[config.mk]
export PLATFORM = ihp-sg13g2
export DESIGN_NAME = sparse_mask_index_serializer
export DESIGN_NICKNAME = d
export VERILOG_FILES = /design/src/rtl/sparse_mask_index_serializer_pkg.sv /design/src/rtl/find_first_one_index_forward.sv /design/src/rtl/sparse_mask_index_serializer.sv
export SDC_FILE = /design/constraint.sdc
export NUM_CORES = 1
export LEC_CHECK = 0
export BUFFER_PORTS_ARGS = -buffer_cell sg13g2_buf_4
export CELL_PAD_IN_SITES_DETAIL_PLACEMENT = 0
export CELL_PAD_IN_SITES_GLOBAL_PLACEMENT = 1
export CORE_MARGIN = 20
export CORE_UTILIZATION = 40
export DETAILED_ROUTE_END_ITERATION = 12
export PLACE_DENSITY_LB_ADDON = 0.1
export SYNTH_ARGS = -nofsm -noshare
export SYNTH_HDL_FRONTEND = slang
export SYNTH_SLANG_ARGS = --single-unit
[constraint.sdc]
create_clock -name clk -period 1.3 [get_ports clk]
set_input_delay 0 -clock clk [delete_from_list [all_inputs] [get_ports clk]]
set_output_delay 0 -clock clk [all_outputs]
set_load 0.05 [all_outputs]
[src/rtl/sparse_mask_index_serializer_pkg.sv]
// Shared NOU definitions for the sparse mask index serializer.
package sparse_mask_index_serializer_pkg;

    typedef enum logic {
        IDLE = 1'b0,
        SCAN = 1'b1
    } state_t;

    // Number of bits needed to express any bit position of an n-bit mask.
    function automatic int index_bits(input int n);
        return (n <= 1) ? 1 : $clog2(n);
    endfunction

    localparam int NOU_VECTOR_LENGTH = 8;
    localparam int NOU_INDEX_BITS    = index_bits(NOU_VECTOR_LENGTH);

endpackage

[src/rtl/find_first_one_index_forward.sv]
// Forward priority encoder: reports the position of the lowest set bit.
module find_first_one_index_forward #(
    parameter int VECTOR_LENGTH    = 8,
    parameter int MAX_OUTPUT_WIDTH = 16
) (
    input  logic [VECTOR_LENGTH-1:0]    vector_in,
    output logic                        one_is_found_out,
    output logic [MAX_OUTPUT_WIDTH-1:0] first_one_index_out
);

    // Scan from the top down so the lowest set bit is the final winner.
    always_comb begin
        one_is_found_out    = 1'b0;
        first_one_index_out = '0;
        for (int unsigned i = VECTOR_LENGTH; i > 0; i--) begin
            if (vector_in[i-1]) begin
                one_is_found_out    = 1'b1;
                first_one_index_out = MAX_OUTPUT_WIDTH'(i - 1);
            end
        end
    end

endmodule

[src/rtl/sparse_mask_index_serializer.sv]
// Serializes the set-bit positions of a captured mask, lowest first,
// one index per downstream handshake.
module sparse_mask_index_serializer
    import sparse_mask_index_serializer_pkg::*;
#(
    parameter int VECTOR_LENGTH    = 8,
    parameter int MAX_OUTPUT_WIDTH = 16
) (
    input  logic                        clk,
    input  logic                        rst,
    input  logic                        flush_in,
    input  logic                        mask_valid_in,
    input  logic [VECTOR_LENGTH-1:0]    mask_in,
    output logic                        mask_ready_out,
    output logic                        index_valid_out,
    output logic [MAX_OUTPUT_WIDTH-1:0] index_out,
    output logic [MAX_OUTPUT_WIDTH-1:0] index_seq_out,
    output logic                        index_last_out,
    output logic                        index_empty_out,
    input  logic                        index_ready_in
);

    localparam int INDEX_BITS = index_bits(VECTOR_LENGTH);

    if (MAX_OUTPUT_WIDTH < INDEX_BITS) begin : g_width_check
        $error("MAX_OUTPUT_WIDTH too narrow for VECTOR_LENGTH");
    end

    state_t                      state_q, state_d;
    logic [VECTOR_LENGTH-1:0]    work_q, work_d;
    logic [MAX_OUTPUT_WIDTH-1:0] seq_q, seq_d;
    logic                        empty_flag_q, empty_flag_d;

    logic                        one_found;
    logic [MAX_OUTPUT_WIDTH-1:0] first_index;
    logic                        in_scan;
    logic                        at_most_one;
    logic                        handshake;

    find_first_one_index_forward #(
        .VECTOR_LENGTH    (VECTOR_LENGTH),
        .MAX_OUTPUT_WIDTH (MAX_OUTPUT_WIDTH)
    ) u_ffo (
        .vector_in           (work_q),
        .one_is_found_out    (one_found),
        .first_one_index_out (first_index)
    );

    assign in_scan     = (state_q == SCAN);
    assign at_most_one = ((work_q & (work_q - 1'b1)) == '0);
    assign handshake   = in_scan && index_ready_in;

    // Outputs come from registered state only; idle values are forced to zero.
    assign index_valid_out = in_scan;
    assign index_out       = in_scan ? first_index : '0;
    assign index_seq_out   = in_scan ? seq_q : '0;
    assign index_last_out  = in_scan && at_most_one;
    assign index_empty_out = in_scan && empty_flag_q;

    // State and working-copy registers.
    always_ff @(posedge clk or posedge rst) begin
        if (rst) begin
            state_q      <= IDLE;
            work_q       <= '0;
            seq_q        <= '0;
            empty_flag_q <= 1'b0;
        end else begin
            state_q      <= state_d;
            work_q       <= work_d;
            seq_q        <= seq_d;
            empty_flag_q <= empty_flag_d;
        end
    end

    // Next-state logic: accept in IDLE, consume one bit per handshake in SCAN.
    always_comb begin
        state_d        = state_q;
        work_d         = work_q;
        seq_d          = seq_q;
        empty_flag_d   = empty_flag_q;
        mask_ready_out = 1'b0;

        case (state_q)
            IDLE: begin
                mask_ready_out = !flush_in;
                if (mask_valid_in && !flush_in) begin
                    work_d       = mask_in;
                    seq_d        = '0;
                    empty_flag_d = (mask_in == '0);
                    state_d      = SCAN;
                end
            end
            SCAN: begin
                if (handshake) begin
                    // Clearing the lowest set bit is the bit at index_out.
                    work_d = work_q & (work_q - 1'b1);
                    seq_d  = seq_q + MAX_OUTPUT_WIDTH'(1);
                    if (at_most_one) begin
                        state_d = IDLE;
                    end
                end
            end
            default: state_d = IDLE;
        endcase

        // A handshake coinciding with flush still counts; nothing follows it.
        if (flush_in) begin
            state_d      = IDLE;
            work_d       = '0;
            seq_d        = '0;
            empty_flag_d = 1'b0;
        end
    end

    found_matches_empty: assert property (
        @(posedge clk) disable iff (rst) in_scan |-> (one_found == !empty_flag_q)
    );

endmodule

# Word level (Yosys, flattened, before mapping)
# Index checks and enable logic that the tools add are counted.
[op_classes]
add_sub_neg = 2
n_eq_ne = 3
n_mux = 27
n_bitwise = 2
reduce_logical = 10
[ops]
columns = ["cell", "count"]
rows = [
  ["two-way mux 16 bit", 5],
  ["case mux 16 bit (2 select lines)", 1],
  ["two-way mux 3 bit", 8],
  ["two-way mux 8 bit", 3],
  ["adder 16 x 1 -> 16 bit (second input constant)", 1],
  ["zero test 8 bit", 2],
  ["case mux 8 bit (2 select lines)", 1],
  ["bitwise AND 8 bit", 1],
  ["two-way mux 1 bit", 8],
  ["subtractor 8 x 1 -> 8 bit (second input constant)", 1],
  ["logical AND 1 bit", 4],
  ["AND reduction 2 bit", 2],
  ["!= test 3 x 2 -> 1 bit (second input constant)", 1],
  ["!= test 3 bit (second input constant)", 1],
  ["!= test 2 bit (second input constant)", 1],
  ["case mux 1 bit (2 select lines)", 1],
  ["nonzero test 2 bit", 1],
  ["zero test 1 bit", 1],
  ["NOT 1 bit", 1],
]
[totals]
ff_bits = 26
input_bits = 13
output_inout_bits = 36
elab_cells = 48

# Longest topological paths before layout
# Gate-level depths: netlist of the first run.
[depth]
depth_word = 9
ltp_mapped = 6
mapped_depth_nobuf = 5

# Modules after synthesis
# From an unflattened synthesis of the first run, not the netlist that was laid out.
[hier_totals]
hier_cells = 233
area_unflattened_um2 = 3155.1
[modules_own_cells]
columns = ["module", "instances", "cells_per_inst", "area_each_um2", "seq_area_each_um2"]
rows = [
  ["sparse_mask_index_serializer", 1, 203, 2899.3, 1273.7],
  ["find_first_one_index_forward", 1, 30, 255.8, 0.0],
]

# Worst setup path before layout of the first run
# No wires, ideal clock.
[synth_timing]
path_type = "reg-to-reg"
startpoint = "register state_q, in the netlist index_valid_out"
endpoint = "register work_q[2]"
setup_ns = 0.133
t_arrival_ns = 1.158
setup_slack_ns = 0.010
path_stages_with_launch = 5
path_cell_list = "dfrbpq_1 -> buf_2 -> nor2_1 -> nand2_1 -> o21ai_1"
[synth_between]
elab_chain_cells = 3
word_cells_on_any_way = 7
classes_between = "eq/ne (2); mux (2); bitwise (1); reduce/logical (2)"
[synth_rtl]
columns = ["item", "line_no", "rtl"]
rows = [
  ["start: declaration", "sparse_mask_index_serializer.sv:29", "state_t state_q, state_d;"],
  ["start signal: assignment", "sparse_mask_index_serializer.sv:68", "state_q <= state_d;"],
  ["logical AND 1 bit or NOT 1 bit (tied branches)", "-", ""],
  ["!= test 3 x 2 -> 1 bit (no line) (tied with other cells)", "-", ""],
  ["AND reduction 2 bit (no line) or two-way mux 8 bit (tied branches)", "-", ""],
  ["end signal: assignment", "sparse_mask_index_serializer.sv:69", "work_q <= work_d;"],
  ["end: declaration", "sparse_mask_index_serializer.sv:30", "logic [VECTOR_LENGTH-1:0] work_q, work_d;"],
]
# Several ways; a longest one is shown, not always the timed one.
# A chain may end at the register's enable or synchronous reset.

# Worst setup path in the final report of the first run
[layout_timing]
startpoint = "register work_q[0]"
endpoint = "output port index_last_out"
[layout_between]
elab_chain_cells = 4
[layout_rtl]
columns = ["item", "line_no", "rtl"]
rows = [
  ["subtractor 8 x 1 -> 8 bit", "sparse_mask_index_serializer.sv:50", "assign at_most_one = ((work_q & (work_q - 1'b1)) == '0);"],
  ["bitwise AND 8 bit (*)", "sparse_mask_index_serializer.sv:50", ""],
  ["zero test 8 bit (*)", "sparse_mask_index_serializer.sv:50", ""],
  ["logical AND 1 bit (*)", "sparse_mask_index_serializer.sv:57", "assign index_last_out = in_scan && at_most_one;"],
  ["end: declaration", "sparse_mask_index_serializer.sv:18", "output logic index_last_out,"],
]
# Mark *: on every way between the ends. The rest lies on a longest branch, timed or not.

==> results of run 1 <==
-- registers in the layout (all words and copies together) (netlist names) --
register,flops
work_q,8
seq_q,16
empty_flag_q,1
index_valid_out,1
-- how the worst min path moves through the flow --
stage | start | end | slack [ps] | depth (start not counted)
after floorplan | mask_in[0] | work_q[0] | 100 | 2
after CTS | mask_valid_in | work_q[1] | 5 | 3
final | mask_valid_in | work_q[1] | 9 | 3
after detailed placement | mask_in[6] | work_q[6] | 180 | 3
after global placement | mask_in[2] | work_q[2] | 180 | 3
after global routing | index_ready_in | seq_q[0] | 10 | 3
-- cell type report --
cell class / count / area [um^2] / share of cell area (%)
clock inverter: 2 / 10.9 / 0.292
clock buffer: 5 / 72.6 / 1.95
multi-input combinational: 145 / 1390 / 37.3
timing repair buffer: 63 / 793 / 21.3
tie: 13 / 94.3 / 2.53
inverter: 16 / 88.9 / 2.39
sequential: 26 / 1280 / 34.3
-- layout by cell type (no fill, tap or decap), types with 2 or more instances in the layout --
| master | count |
|---|---|
| buf_4 | 41 |
| nor2_1 | 26 |
| o21ai_1 | 25 |
| dfrbpq_1 | 24 |
| buf_1 | 18 |
| inv_1 | 17 |
| nand2_1 | 16 |
| and2_1 | 14 |
| tielo | 13 |
| a21oi_1 | 10 |
| nand3_1 | 9 |
| dlygate4sd3_1 | 8 |
| xor2_1 | 7 |
| nand4_1 | 6 |
| nor3_1 | 6 |
| xnor2_1 | 5 |
| nor4_1 | 5 |
| nand2b_1 | 4 |
| nor4_2 | 3 |
| and3_1 | 2 |
| nor2b_1 | 2 |
| dfrbpq_2 | 2 |
-- routing by layer --
layer | track usage [%] | vias up | share of wire [%]
Metal5 | 0 | - | 0
Metal4 | 0.240 | 0 | 2.7
Metal3 | 9.64 | 29 | 46
Metal2 | 13.9 | 685 | 51
Metal1 | - | 815 | -
-- power by group through the flow --
stage          clock, uW  sequential, uW  combinational, uW
6_report             321            1130                295
3_5_place_dp           0            1140                264
2_1_floorplan          0            1140                187
3_3_place_gp           0            1140                261
5_1_grt              360            1130                319
4_1_cts              333            1130                279
-- what timing repair did --
item / 4_1_cts / 5_1_grt
hold endpoints to repair: 7 / 0
hold buffers: 8 / 0
setup endpoints to repair: 1 / 10
gates resized for setup: 0 / 6
setup buffers: 0 / 5
pin swaps: 1 / 3
-- worst min-delay path, delay by kind of cell --
family                 cells  cell delay, ps
buffers and inverters      1              70
and+or+nand+nor            1              50
AOI/OAI and AO/OA          1              50
-- logic make-up after synthesis --
| logic type | count (synthesis) | synth area share (%) |
|---|---|---|
| buf+inv | 37 | 8.61 |
| simple gates | 97 | 29.6 |
| flops | 26 | 44.1 |
| compound gates | 36 | 11.4 |
| xor+xnor | 12 | 6.03 |
| other cells | 1 | 0.251 |
-- metrics by stage --
step	std cells	hold slack, ps	total power (uW)	area [um^2]	util (%)
detailed placement	250	183	1410	3430	51.2
global route	270	10.4	1810	3720	55.5
finish	270	8.72	1750	3720	55.5
CTS	265	5.27	1740	3650	54.4
floorplan	221	98.8	1330	2980	-
global placement	250	181	1400	3430	51.2
==> metrics.md, run 1 <==
| Metric | Value |
|---|---|
| Htree depth | `2` |
| Share of layout cells above drive strength 1 | `18.1%` |
| Post-DP HPWL | `roughly 5.1 mm` |
| Reg2reg start | `seq_q[0]` |
| Seq cells post-synth | `26` |
| Tightest Hold Check Type | `in -> reg` |
| CP Class | `reg -> out` |
| Leak pwr | `between 0.2 and 0.25 uW` |
| Setup_tns | `0 ps` |
| R2R Setup Slk | `90 ps` |
| Final hold vios | `0` |
| Synth area leaders | `dfrbpq_1 (44%), o21ai_1 (7.9%), nor2_1 (6.5%)` |
| Register-to-Register Path Depth | `7` |
| Mapped Cells | `about 210` |
| Net Sw Frac | `around 22%` |
| Metal4 wire len | `178 um` |
| Wire length on Metal3 | `approximately 3 mm` |
| CP Max Fanout | `6` |
| Logic pwr share | `~17%` |
| Final GP Congestion | `0.518` |
| Rows | `21` |
| Slew Limit Headroom | `~90%` |
| Vias in the first global route | `roughly 1600` |
| Drc violations | `0` |
| Largest net degree at the start of global routing | `9` |
| Crit-path max cell delay | `310 ps` |
| Setup violators final | `0` |
| CP arrival | `1290 ps` |
| Synth unique cells | `25` |
| Crit path capture type | `output port` |
| Final Net Count | `roughly 280` |
| First-pass GRT wire length | `between 10 and 15 mm` |
| CP Launch Type | `flip-flop` |
| WL Metal2 | `around 3.4 mm` |
| DRT Pass-1 Iters | `4` |
| Fin crit share | `a little under 100%` |
| Inserted Diodes | `0` |
| Crit Reg-Reg Endpoint | `seq_q[10]` |
| FMAX | `778 MHz` |
| Worst setup margin | `approximately 15 ps` |
| Initial Util | `a little over two fifths` |
| Initial DRC Count | `116` |
| IO Count | `49` |
| Syn Area/Cell | `13.8 um^2` |
| Min Tclk post-route | `about 1300 ps` |
| Yosys Warn Count | `1` |
| DR vias | `approximately 1500` |
| Clock power share | `18.4%` |
| Status | `complete, no violations` |
| GRT Resource Usage Total | `under 10%` |
| Critical-path cell list | `or4_1 -> buf_1 -> a21oi_1 -> nor4_1 -> nor3_1 -> buf_4` |
| CP bufs+invs | `2` |
| Synth area leader | `dfrbpq_1` |
| CP endpoint | `index_last_out` |
| Least-Margin Pin Slew | `approximately 250 ps` |
| Tap Cells | `0` |
| Grt ovf | `0` |
| Initial antenna violation count | `0` |
| Switching power | `roughly 400 uW` |
| Pwr/cell area | `469 mW/mm^2` |
| Int Pwr | `~1400 uW` |
| Sequential share of the synthesized area | `between 40% and 50%` |
| Skew final | `3.78 ps` |
| Sequential power share | `between 60% and 70%` |
| Top-area cell type share of the netlist area | `about 44%` |
| Die Ht | `about 120 um` |
| Die W | `approximately 120 um` |
| Later-pin clock latency in the skew report | `around 190 ps` |
| Top delay family on crit path | `simple AND/OR/NAND/NOR gates` |
| CTS Buffer Depth | `2` |
| Core box area | `between 0.006 and 0.007 mm^2` |
| Fin. max-slew vios | `0` |
| Post-route ant nets | `0` |
| Vias/cell | `around 5.7` |
| Cell Area, Synth | `~0.0029 mm^2` |
| Area Overhead vs Synth | `29.0%` |
| Total Wirelength | `approximately 6.6 mm` |
| Routed length per placed instance | `approximately 24 um` |
| Clk root buf | `buf_4` |
| Main synth FF type | `dfrbpq_1` |
| CTS tree | `done` |
| Total of max-cap violations | `0` |
| DP Worst Slack | `approximately 60 ps` |
| CP required | `1300 ps` |
| CP max stage cell | `or4_1` |
| Clk slew on worst S/H paths | `50 ps` |
| Filler cells | `between 400 and 500` |
| WP depth | `6` |
| Max-fanout violation count | `0` |
| Die footprint | `approximately 0.016 mm^2` |
| Clock Sinks | `26` |
| CTS buffer count | `5` |
| Commonest cells post-synth | `dfrbpq_1 (26), nor2_1 (26), o21ai_1 (25)` |
| VDD IR max | `a little under 0.006 V` |
| Port bufs | `35` |
| Unrepaired setup endpoints after global routing | `true` |
| CP startpoint | `work_q[0]` |
Power figures use the tool's default switching activity.
==> run 2: changes to the inputs <==
==> constraint.sdc (replaced) <==
create_clock -name clk -period 1.19 [get_ports clk]
set_input_delay 0 -clock clk [delete_from_list [all_inputs] [get_ports clk]]
set_output_delay 0 -clock clk [all_outputs]
set_load 0.01 [all_outputs]
==> run 2 against run 1 <==
Global-route usage rose by 0.12 points; cell count up 4.4%; first-iteration DRC count fell by 43%; worst setup slack better by 23 ps; register-to-register slack got worse by 50 ps; clock-buffer cell count unchanged; sequential cell count unchanged; via count rose by 5.4%; largest cell class unchanged.
==> metrics.md, run 2 (same netlist as run 1, synthesis figures left out) <==
| Metric | Value |
|---|---|
| Status | `complete, no violations` |
| Final hold vios | `0 (unchanged)` |
| Reg2reg start | `seq_q[4]` |
| R2R Setup Slk | `40 ps (-50 ps)` |
| WHS | `13.1 ps (+4.40 ps)` |
| Drc violations | `0 (unchanged)` |
| Initial DRC Count | `66 (-43%)` |
| FMAX | `approximately 870 MHz` |
| Clock Sinks | `26 (unchanged)` |
| CP arrival | `1240 ps (-50 ps)` |
| Min Tclk post-route | `approximately 1200 ps` |
| WL Metal2 | `3.37 mm (-0.53%)` |
| CP required | `1280 ps (-20 ps)` |
| Net Sw Frac | `20.3% (-2.0 points)` |
| Rows | `21 (unchanged)` |
| Total Wirelength | `6.70 mm (+1.9%)` |
| Slew Limit Headroom | `90.4% (+0.44 points)` |
| Setup violators final | `0 (unchanged)` |
| Pwr/cell area | `487 mW/mm^2 (+3.8%)` |
| Fin crit share | `between 90% and 100%` |
| Core box area | `0.00671 mm^2 (unchanged)` |
| Crit Reg-Reg Endpoint | `seq_q[12]` |
| Switching power | `381 uW (-2.2%)` |
| Largest net degree at the start of global routing | `9 (unchanged)` |
| Vias/cell | `5.72 (+0.94%)` |
| WHS Path Cells | `3 (unchanged)` |
| Register-to-Register Path Depth | `7 (unchanged)` |
| CP max stage cell | `dfrbpq_1` |
| Tap Cells | `0 (unchanged)` |
| Non-Filler Instances | `282 (+4.4%)` |
| Final GP Congestion | `0.515 (-0.43%)` |
| Crit-path max cell delay | `230 ps (-80 ps)` |
| Final Net Count | `295 (+4.2%)` |
| Wire length on Metal3 | `3.06 mm (+1.8%)` |
| HP Start | `mask_valid_in` |
| Grt ovf | `0 (unchanged)` |
| Critical-path cell list | `nand4_1 -> buf_2 -> nor4_2 -> buf_2 -> a21oi_1 -> o21ai_1 -> nand2_1` |
| Logic pwr share | `15.5% (-1.4 points)` |
| Cell area after layout | `0.00386 mm^2 (+3.6%)` |
| Total of max-cap violations | `0 (unchanged)` |
| Vias in the first global route | `1610 (+3.8%)` |
| CTS Buffer Depth | `2 (unchanged)` |
| CP Launch Type | `flip-flop` |
| Least-Margin Pin Slew | `241 ps (-11.0 ps)` |
| CTS tree | `done` |
| Die W | `125 um (unchanged)` |
| Area Overhead vs Synth | `33.5%` |
| Die footprint | `0.0156 mm^2 (unchanged)` |
| CTS buffer count | `5 (unchanged)` |
| CP Max Fanout | `4 (-2)` |
| GRT Resource Usage Total | `5.93% (+0.12 points)` |
| Max reg flops | `16 (unchanged)` |
| Commonest non-fill, non-tap cell in the layout | `buf_4` |
| Leak pwr | `0.195 uW (-3.0%)` |
| Initial antenna violation count | `0 (unchanged)` |
| Largest regs | `seq_q x16, work_q x8` |
| Top delay family on crit path | `simple AND/OR/NAND/NOR gates` |
| Share of layout cells above drive strength 1 | `20.2% (+2.1 points)` |
| Post-DP HPWL | `5.18 mm (+1.0%)` |
| Sequential power share | `65.6% (+0.8 points)` |
| Die Ht | `125 um (unchanged)` |
| Hold path endpoint | `work_q[1]` |
| First-pass GRT wire length | `10.3 mm (+2.3%)` |
| Max-fanout violation count | `0 (unchanged)` |
| Inst Count DP | `259 (+3.6%)` |
| Clk slew on worst S/H paths | `50 ps (about the same)` |
| Worst setup margin | `38.2 ps (+23.5 ps)` |
| Initial Util | `43.1% (unchanged)` |
| Clk root buf | `buf_4` |
| Later-pin clock latency in the skew report | `200 ps (about the same)` |
| Clock power share | `18.9% (+0.5 points)` |
| Crit path capture type | `flip-flop` |
| CP dominant cell by count | `buf_2` |
| Reg with most FFs | `seq_q` |
| Routed length per placed instance | `23.8 um (-2.4%)` |
| DR vias | `1612 (+5.4%)` |
| Metal4 wire len | `267 um (+50%)` |
| WP depth | `7 (+1)` |
| CP Class | `reg -> reg` |
| IO Count | `49 (unchanged)` |
| Leading cell types in the layout, fill and taps excluded | `buf_4 (40), nor2_1 (26), buf_1 (26)` |
| Inserted Diodes | `0 (unchanged)` |
| VDD IR max | `0.00671 V (+14%)` |
| CP bufs+invs | `2 (unchanged)` |
| Port bufs | `35 (unchanged)` |
| Max Used Layer | `Metal4` |
| Placed cell area | `0.00350 mm^2 (+2.0%)` |
| Unrepaired setup endpoints after global routing | `true` |
| DRT Pass-1 Iters | `4 (unchanged)` |
| Tightest Hold Check Type | `in -> reg` |
| Fin. max-slew vios | `0 (unchanged)` |
| Int Pwr | `1500 uW (+10%)` |
| DP Worst Slack | `42.1 ps (-18.3 ps)` |
| Skew final | `5.47 ps (+1.69 ps)` |
| Post-route ant nets | `0 (unchanged)` |
| Htree depth | `2 (unchanged)` |
-- run 2: cell types whose count changed in the layout (fill, tap and decap cells not counted) --
cell,delta
nor4_1,-2
nor3_1,-1
buf_1,+8
buf_2,+4
nor3_2,+1
dfrbpq_2,+1
buf_4,-1
a21oi_1,-1
nor4_2,+2
a21oi_2,+1
dfrbpq_1,-1
dlygate4sd3_1,+1
-- run 2: tightest hold or removal path, stage by stage --
cell     delay, ps
buf_4           70
nand3_1         50
o21ai_1         50
-- run 2: worst max-delay path by stage --
stage	slack [ps]	to	start
floorplan	120	seq_q[13]	seq_q[1]
global placement	100	seq_q[10]	seq_q[3]
detailed placement	40	seq_q[12]	seq_q[3]
CTS	10	index_last_out	work_q[3]
global route	-40	work_q[6]	index_valid_out
finish	40	seq_q[12]	seq_q[4]
-- run 2: per-stage QoR --
stage	power [uW]	TNS, ps	utilization, %
2_1_floorplan	1390	0	-
3_3_place_gp	1480	0	52.2
3_5_place_dp	1480	0	52.2
4_1_cts	1870	0	56.6
5_1_grt	1950	-97.5	57.5
6_report	1880	0	57.5
-- run 2: timing repair --
action,CTS,global route
endpoints found under the setup margin,1,9
endpoints found under the hold margin,8,0
pin swaps,1,4
resized for setup,5,8
setup buffers,2,5
hold buffers,9,0
-- run 2: routing by layer --
metal	GRT usage, %	vias up
Metal5	0	-
Metal4	0.690	0
Metal3	9.96	44
Metal2	13.6	727
Metal1	-	841
-- run 2: final cells by class --
cell class	instances	area, um^2
Sequential cell	26	1280
Timing Repair Buffer	75	889
Clock inverter	2	10.9
Fill cell	390	2850
Tie cell	13	94.3
Inverter	16	88.9
Clock buffer	5	72.6
Multi-Input combinational cell	145	1420
-- run 2: power groups by stage --
stage	Combinational (uW)	Clock [uW]	Sequential, uW
2_1_floorplan	148	0	1240
6_report	291	355	1230
5_1_grt	321	393	1230
4_1_cts	274	361	1230
3_3_place_gp	235	0	1240
3_5_place_dp	238	0	1240
==> run 3: changes to the inputs <==
--- a/config.mk
+++ b/config.mk
@@ -9,9 +9,10 @@
 export CELL_PAD_IN_SITES_DETAIL_PLACEMENT = 0
 export CELL_PAD_IN_SITES_GLOBAL_PLACEMENT = 1
 export CORE_MARGIN = 20
-export CORE_UTILIZATION = 40
+export CORE_UTILIZATION = 41
 export DETAILED_ROUTE_END_ITERATION = 12
 export PLACE_DENSITY_LB_ADDON = 0.1
 export SYNTH_ARGS = -nofsm -noshare
 export SYNTH_HDL_FRONTEND = slang
+export SYNTH_HIERARCHICAL = 1
 export SYNTH_SLANG_ARGS = --single-unit
==> run 3 against run 2 <==
Sequential share of layout area shrank 1.6 points; non-clock buffer count grew 2; register-to-register slack gained 50 ps; synthesized cell count grew 11%; clock skew grew 1.9 ps; die area grew 4.3%; maximum frequency grew 4.5%; clock-buffer cell count is the same; sequential power is essentially flat; hold slack lost 1.6 ps; critical endpoint unchanged; largest power group unchanged.
==> metrics.md, run 3 <==
| Metric | Value |
|---|---|
| Final Power | `1960 uW (+4.5%)` |
| Post-DP HPWL | `5.47 mm (+5.6%)` |
| CP bufs+invs | `2 (unchanged)` |
| CP Class | `reg -> reg` |
| Tap Cells | `0 (unchanged)` |
| Clk root buf | `buf_4` |
| Leak pwr | `0.219 uW (+12%)` |
| FMAX | `907 MHz (+4.5%)` |
| Port bufs | `35 (unchanged)` |
| Setup_tns | `0 ps (unchanged)` |
| Area Overhead vs Synth | `28.2%` |
| Post-route ant nets | `0 (unchanged)` |
| Inserted Diodes | `0 (unchanged)` |
| Final hold vios | `0 (unchanged)` |
| IO Count | `49 (unchanged)` |
| DR vias | `1686 (+4.6%)` |
| Drc violations | `0 (unchanged)` |
| CTS tree | `done` |
| Yosys Warn Count | `4 (+3)` |
| Grt ovf | `0 (unchanged)` |
| CP arrival | `1170 ps (-70 ps)` |
| Max-fanout violation count | `0 (unchanged)` |
| Leading cell types in the layout, fill and taps excluded | `buf_4 (41), and2_1 (33), buf_1 (30)` |
| Htree depth | `2 (unchanged)` |
| Die footprint | `0.0163 mm^2 (+4.3%)` |
| Initial DRC Count | `80 (+21%)` |
| Wire length on Metal3 | `2.85 mm (-6.8%)` |
| Min Tclk post-route | `1100 ps (-49.3 ps)` |
| Largest regs | `seq_q x16, work_q x8` |
| Max Used Layer | `Metal4` |
| Final GP Congestion | `0.476 (-7.7%)` |
| CP max stage cell | `dfrbpq_1` |
| Fin. max-slew vios | `0 (unchanged)` |
| Slew Limit Headroom | `89.8% (-0.59 points)` |
| Initial Util | `43.3% (+0.26 points)` |
| DRT Pass-1 Iters | `4 (unchanged)` |
| Initial antenna violation count | `0 (unchanged)` |
| Crit path capture type | `flip-flop` |
| Vias in the first global route | `1655 (+2.8%)` |
| CTS Buffer Depth | `2 (unchanged)` |
| GRT Resource Usage Total | `5.86% (-0.075 points)` |
| Final Net Count | `318 (+7.8%)` |
| Setup violators final | `0 (unchanged)` |
| Routed length per placed instance | `22.9 um (-3.6%)` |
| CP required | `1260 ps (-20 ps)` |
| Cell Area, Synth | `0.00315 mm^2 (+9.0%)` |
| Largest net degree at the start of global routing | `9 (unchanged)` |
| VDD IR max | `0.00777 V (+16%)` |
| Crit-path max cell delay | `220 ps (about the same)` |
| Core box area | `0.00726 mm^2 (+8.3%)` |
| Vias/cell | `5.53 (-3.3%)` |
| Pwr/cell area | `486 mW/mm^2 (-0.17%)` |
| Mapped Cells | `232 (+11%)` |
| Least-Margin Pin Slew | `256 ps (+14.9 ps)` |
| Total of max-cap violations | `0 (unchanged)` |
| Commonest non-fill, non-tap cell in the layout | `buf_4` |
| Reg with most FFs | `seq_q` |
| Die W | `128 um (+2.1%)` |
| Skew final | `7.40 ps (+1.93 ps)` |
| Filler cells | `441 (+13%)` |
| CP Max Fanout | `4 (unchanged)` |
| Syn Area/Cell | `13.6 um^2 (-1.8%)` |
| Unrepaired setup endpoints after global routing | `false` |
| Total Wirelength | `6.99 mm (+4.3%)` |
| Status | `complete, no violations` |
| Metal4 wire len | `155 um (-42%)` |
| CP Launch Type | `flip-flop` |
| Clk slew on worst S/H paths | `50 ps (about the same)` |
| Share of layout cells above drive strength 1 | `18.4% (-1.9 points)` |
| WL Metal2 | `3.98 mm (+18%)` |
| Post-layout util | `55.6% (-2.0 points)` |
| CTS buffer count | `5 (unchanged)` |
| Critical-path cell list | `nand4_1 -> buf_2 -> buf_1 -> nor4_2 -> nand3_1 -> o21ai_1` |
| Multi-input gate area | `0.00166 mm^2 (+17%)` |
| Clock Sinks | `26 (unchanged)` |
| Max reg flops | `16 (unchanged)` |
| Later-pin clock latency in the skew report | `190 ps (about the same)` |
| Top delay family on crit path | `simple AND/OR/NAND/NOR gates` |
| Die Ht | `128 um (+2.1%)` |
| Tightest Hold Check Type | `in -> reg` |
| Fin crit share | `92.7% (-4.1 points)` |
| First-pass GRT wire length | `10.7 mm (+3.6%)` |
| FF+latch area | `0.00128 mm^2 (-0.28%)` |
| Rows | `22 (+4.8%)` |
[run 3: cell types whose count changed in the layout (fill, tap and decap cells not counted), moves of 4 or more]
cell,delta
o21ai_1,-5
dlygate4sd3_1,-6
nor2b_1,+6
and2_1,+19
nor2_1,-5
nand3_1,+4
buf_1,+4
inv_1,-4
a21o_1,+4
[run 3: path summary, 6_finish.rpt]
path / startpoint / to / slack, ps / cells past startpoint
worst max-delay path: seq_q[6] / seq_q[12] / 90 / 6
worst min-delay path: mask_in[1] / work_q[1] / 10 / 3
worst max register to register: seq_q[6] / seq_q[12] / 90 / 6
worst min register to register: empty_flag_q / empty_flag_q / 310 / 2
max in group asynchronous: rst / work_q[7] / 730 / 3
min in group asynchronous: rst / seq_q[1] / 130 / 2
[run 3: timing repair]
| action | 4_1_cts | 5_1_grt |
|---|---|---|
| gates resized for setup | 2 | 6 |
| hold endpoints to repair | 3 | 0 |
| hold buffers | 3 | 0 |
| endpoints found under the setup margin | 2 | 12 |
| pin swaps | 1 | 1 |
| setup buffers | 1 | 4 |
[run 3: metrics by stage]
step	cell area, um^2	hold WS [ps]	worst slack (ps)	std cells
global placement	3830	183	48.7	290
finish	4040	11.6	87.5	305
detailed placement	3830	186	17.2	290
CTS	3970	9.64	4.62	301
global route	4040	15.8	3.08	305
floorplan	3240	98.8	33.6	244
[run 3: tightest hold or removal path, cell delays in order]
cell	delay (ps)
buf_4	60
nand3_1	50
o21ai_1	60
[run 3: cell type report]
cell class | count | share of cell area [%]
Clock buffer | 5 | 1.80
Clock inverter | 2 | 0.270
Inverter | 11 | 1.48
Multi-Input combinational cell | 171 | 41.2
Sequential cell | 26 | 31.6
Tie cell | 13 | 2.34
Timing Repair Buffer | 77 | 21.3
[run 3: metal layers]
metal,GRT usage (%),vias up
Metal1,-,914
Metal2,15.5,739
Metal3,8.75,33
Metal4,0.0293,0
Metal5,0,-
[run 3: where the power goes]
part	switching, uW	internal, uW	total (uW)
Clock	198	161	359
Combinational	196	165	361
Sequential	23.5	1220	1240
Total	418	1540	1960
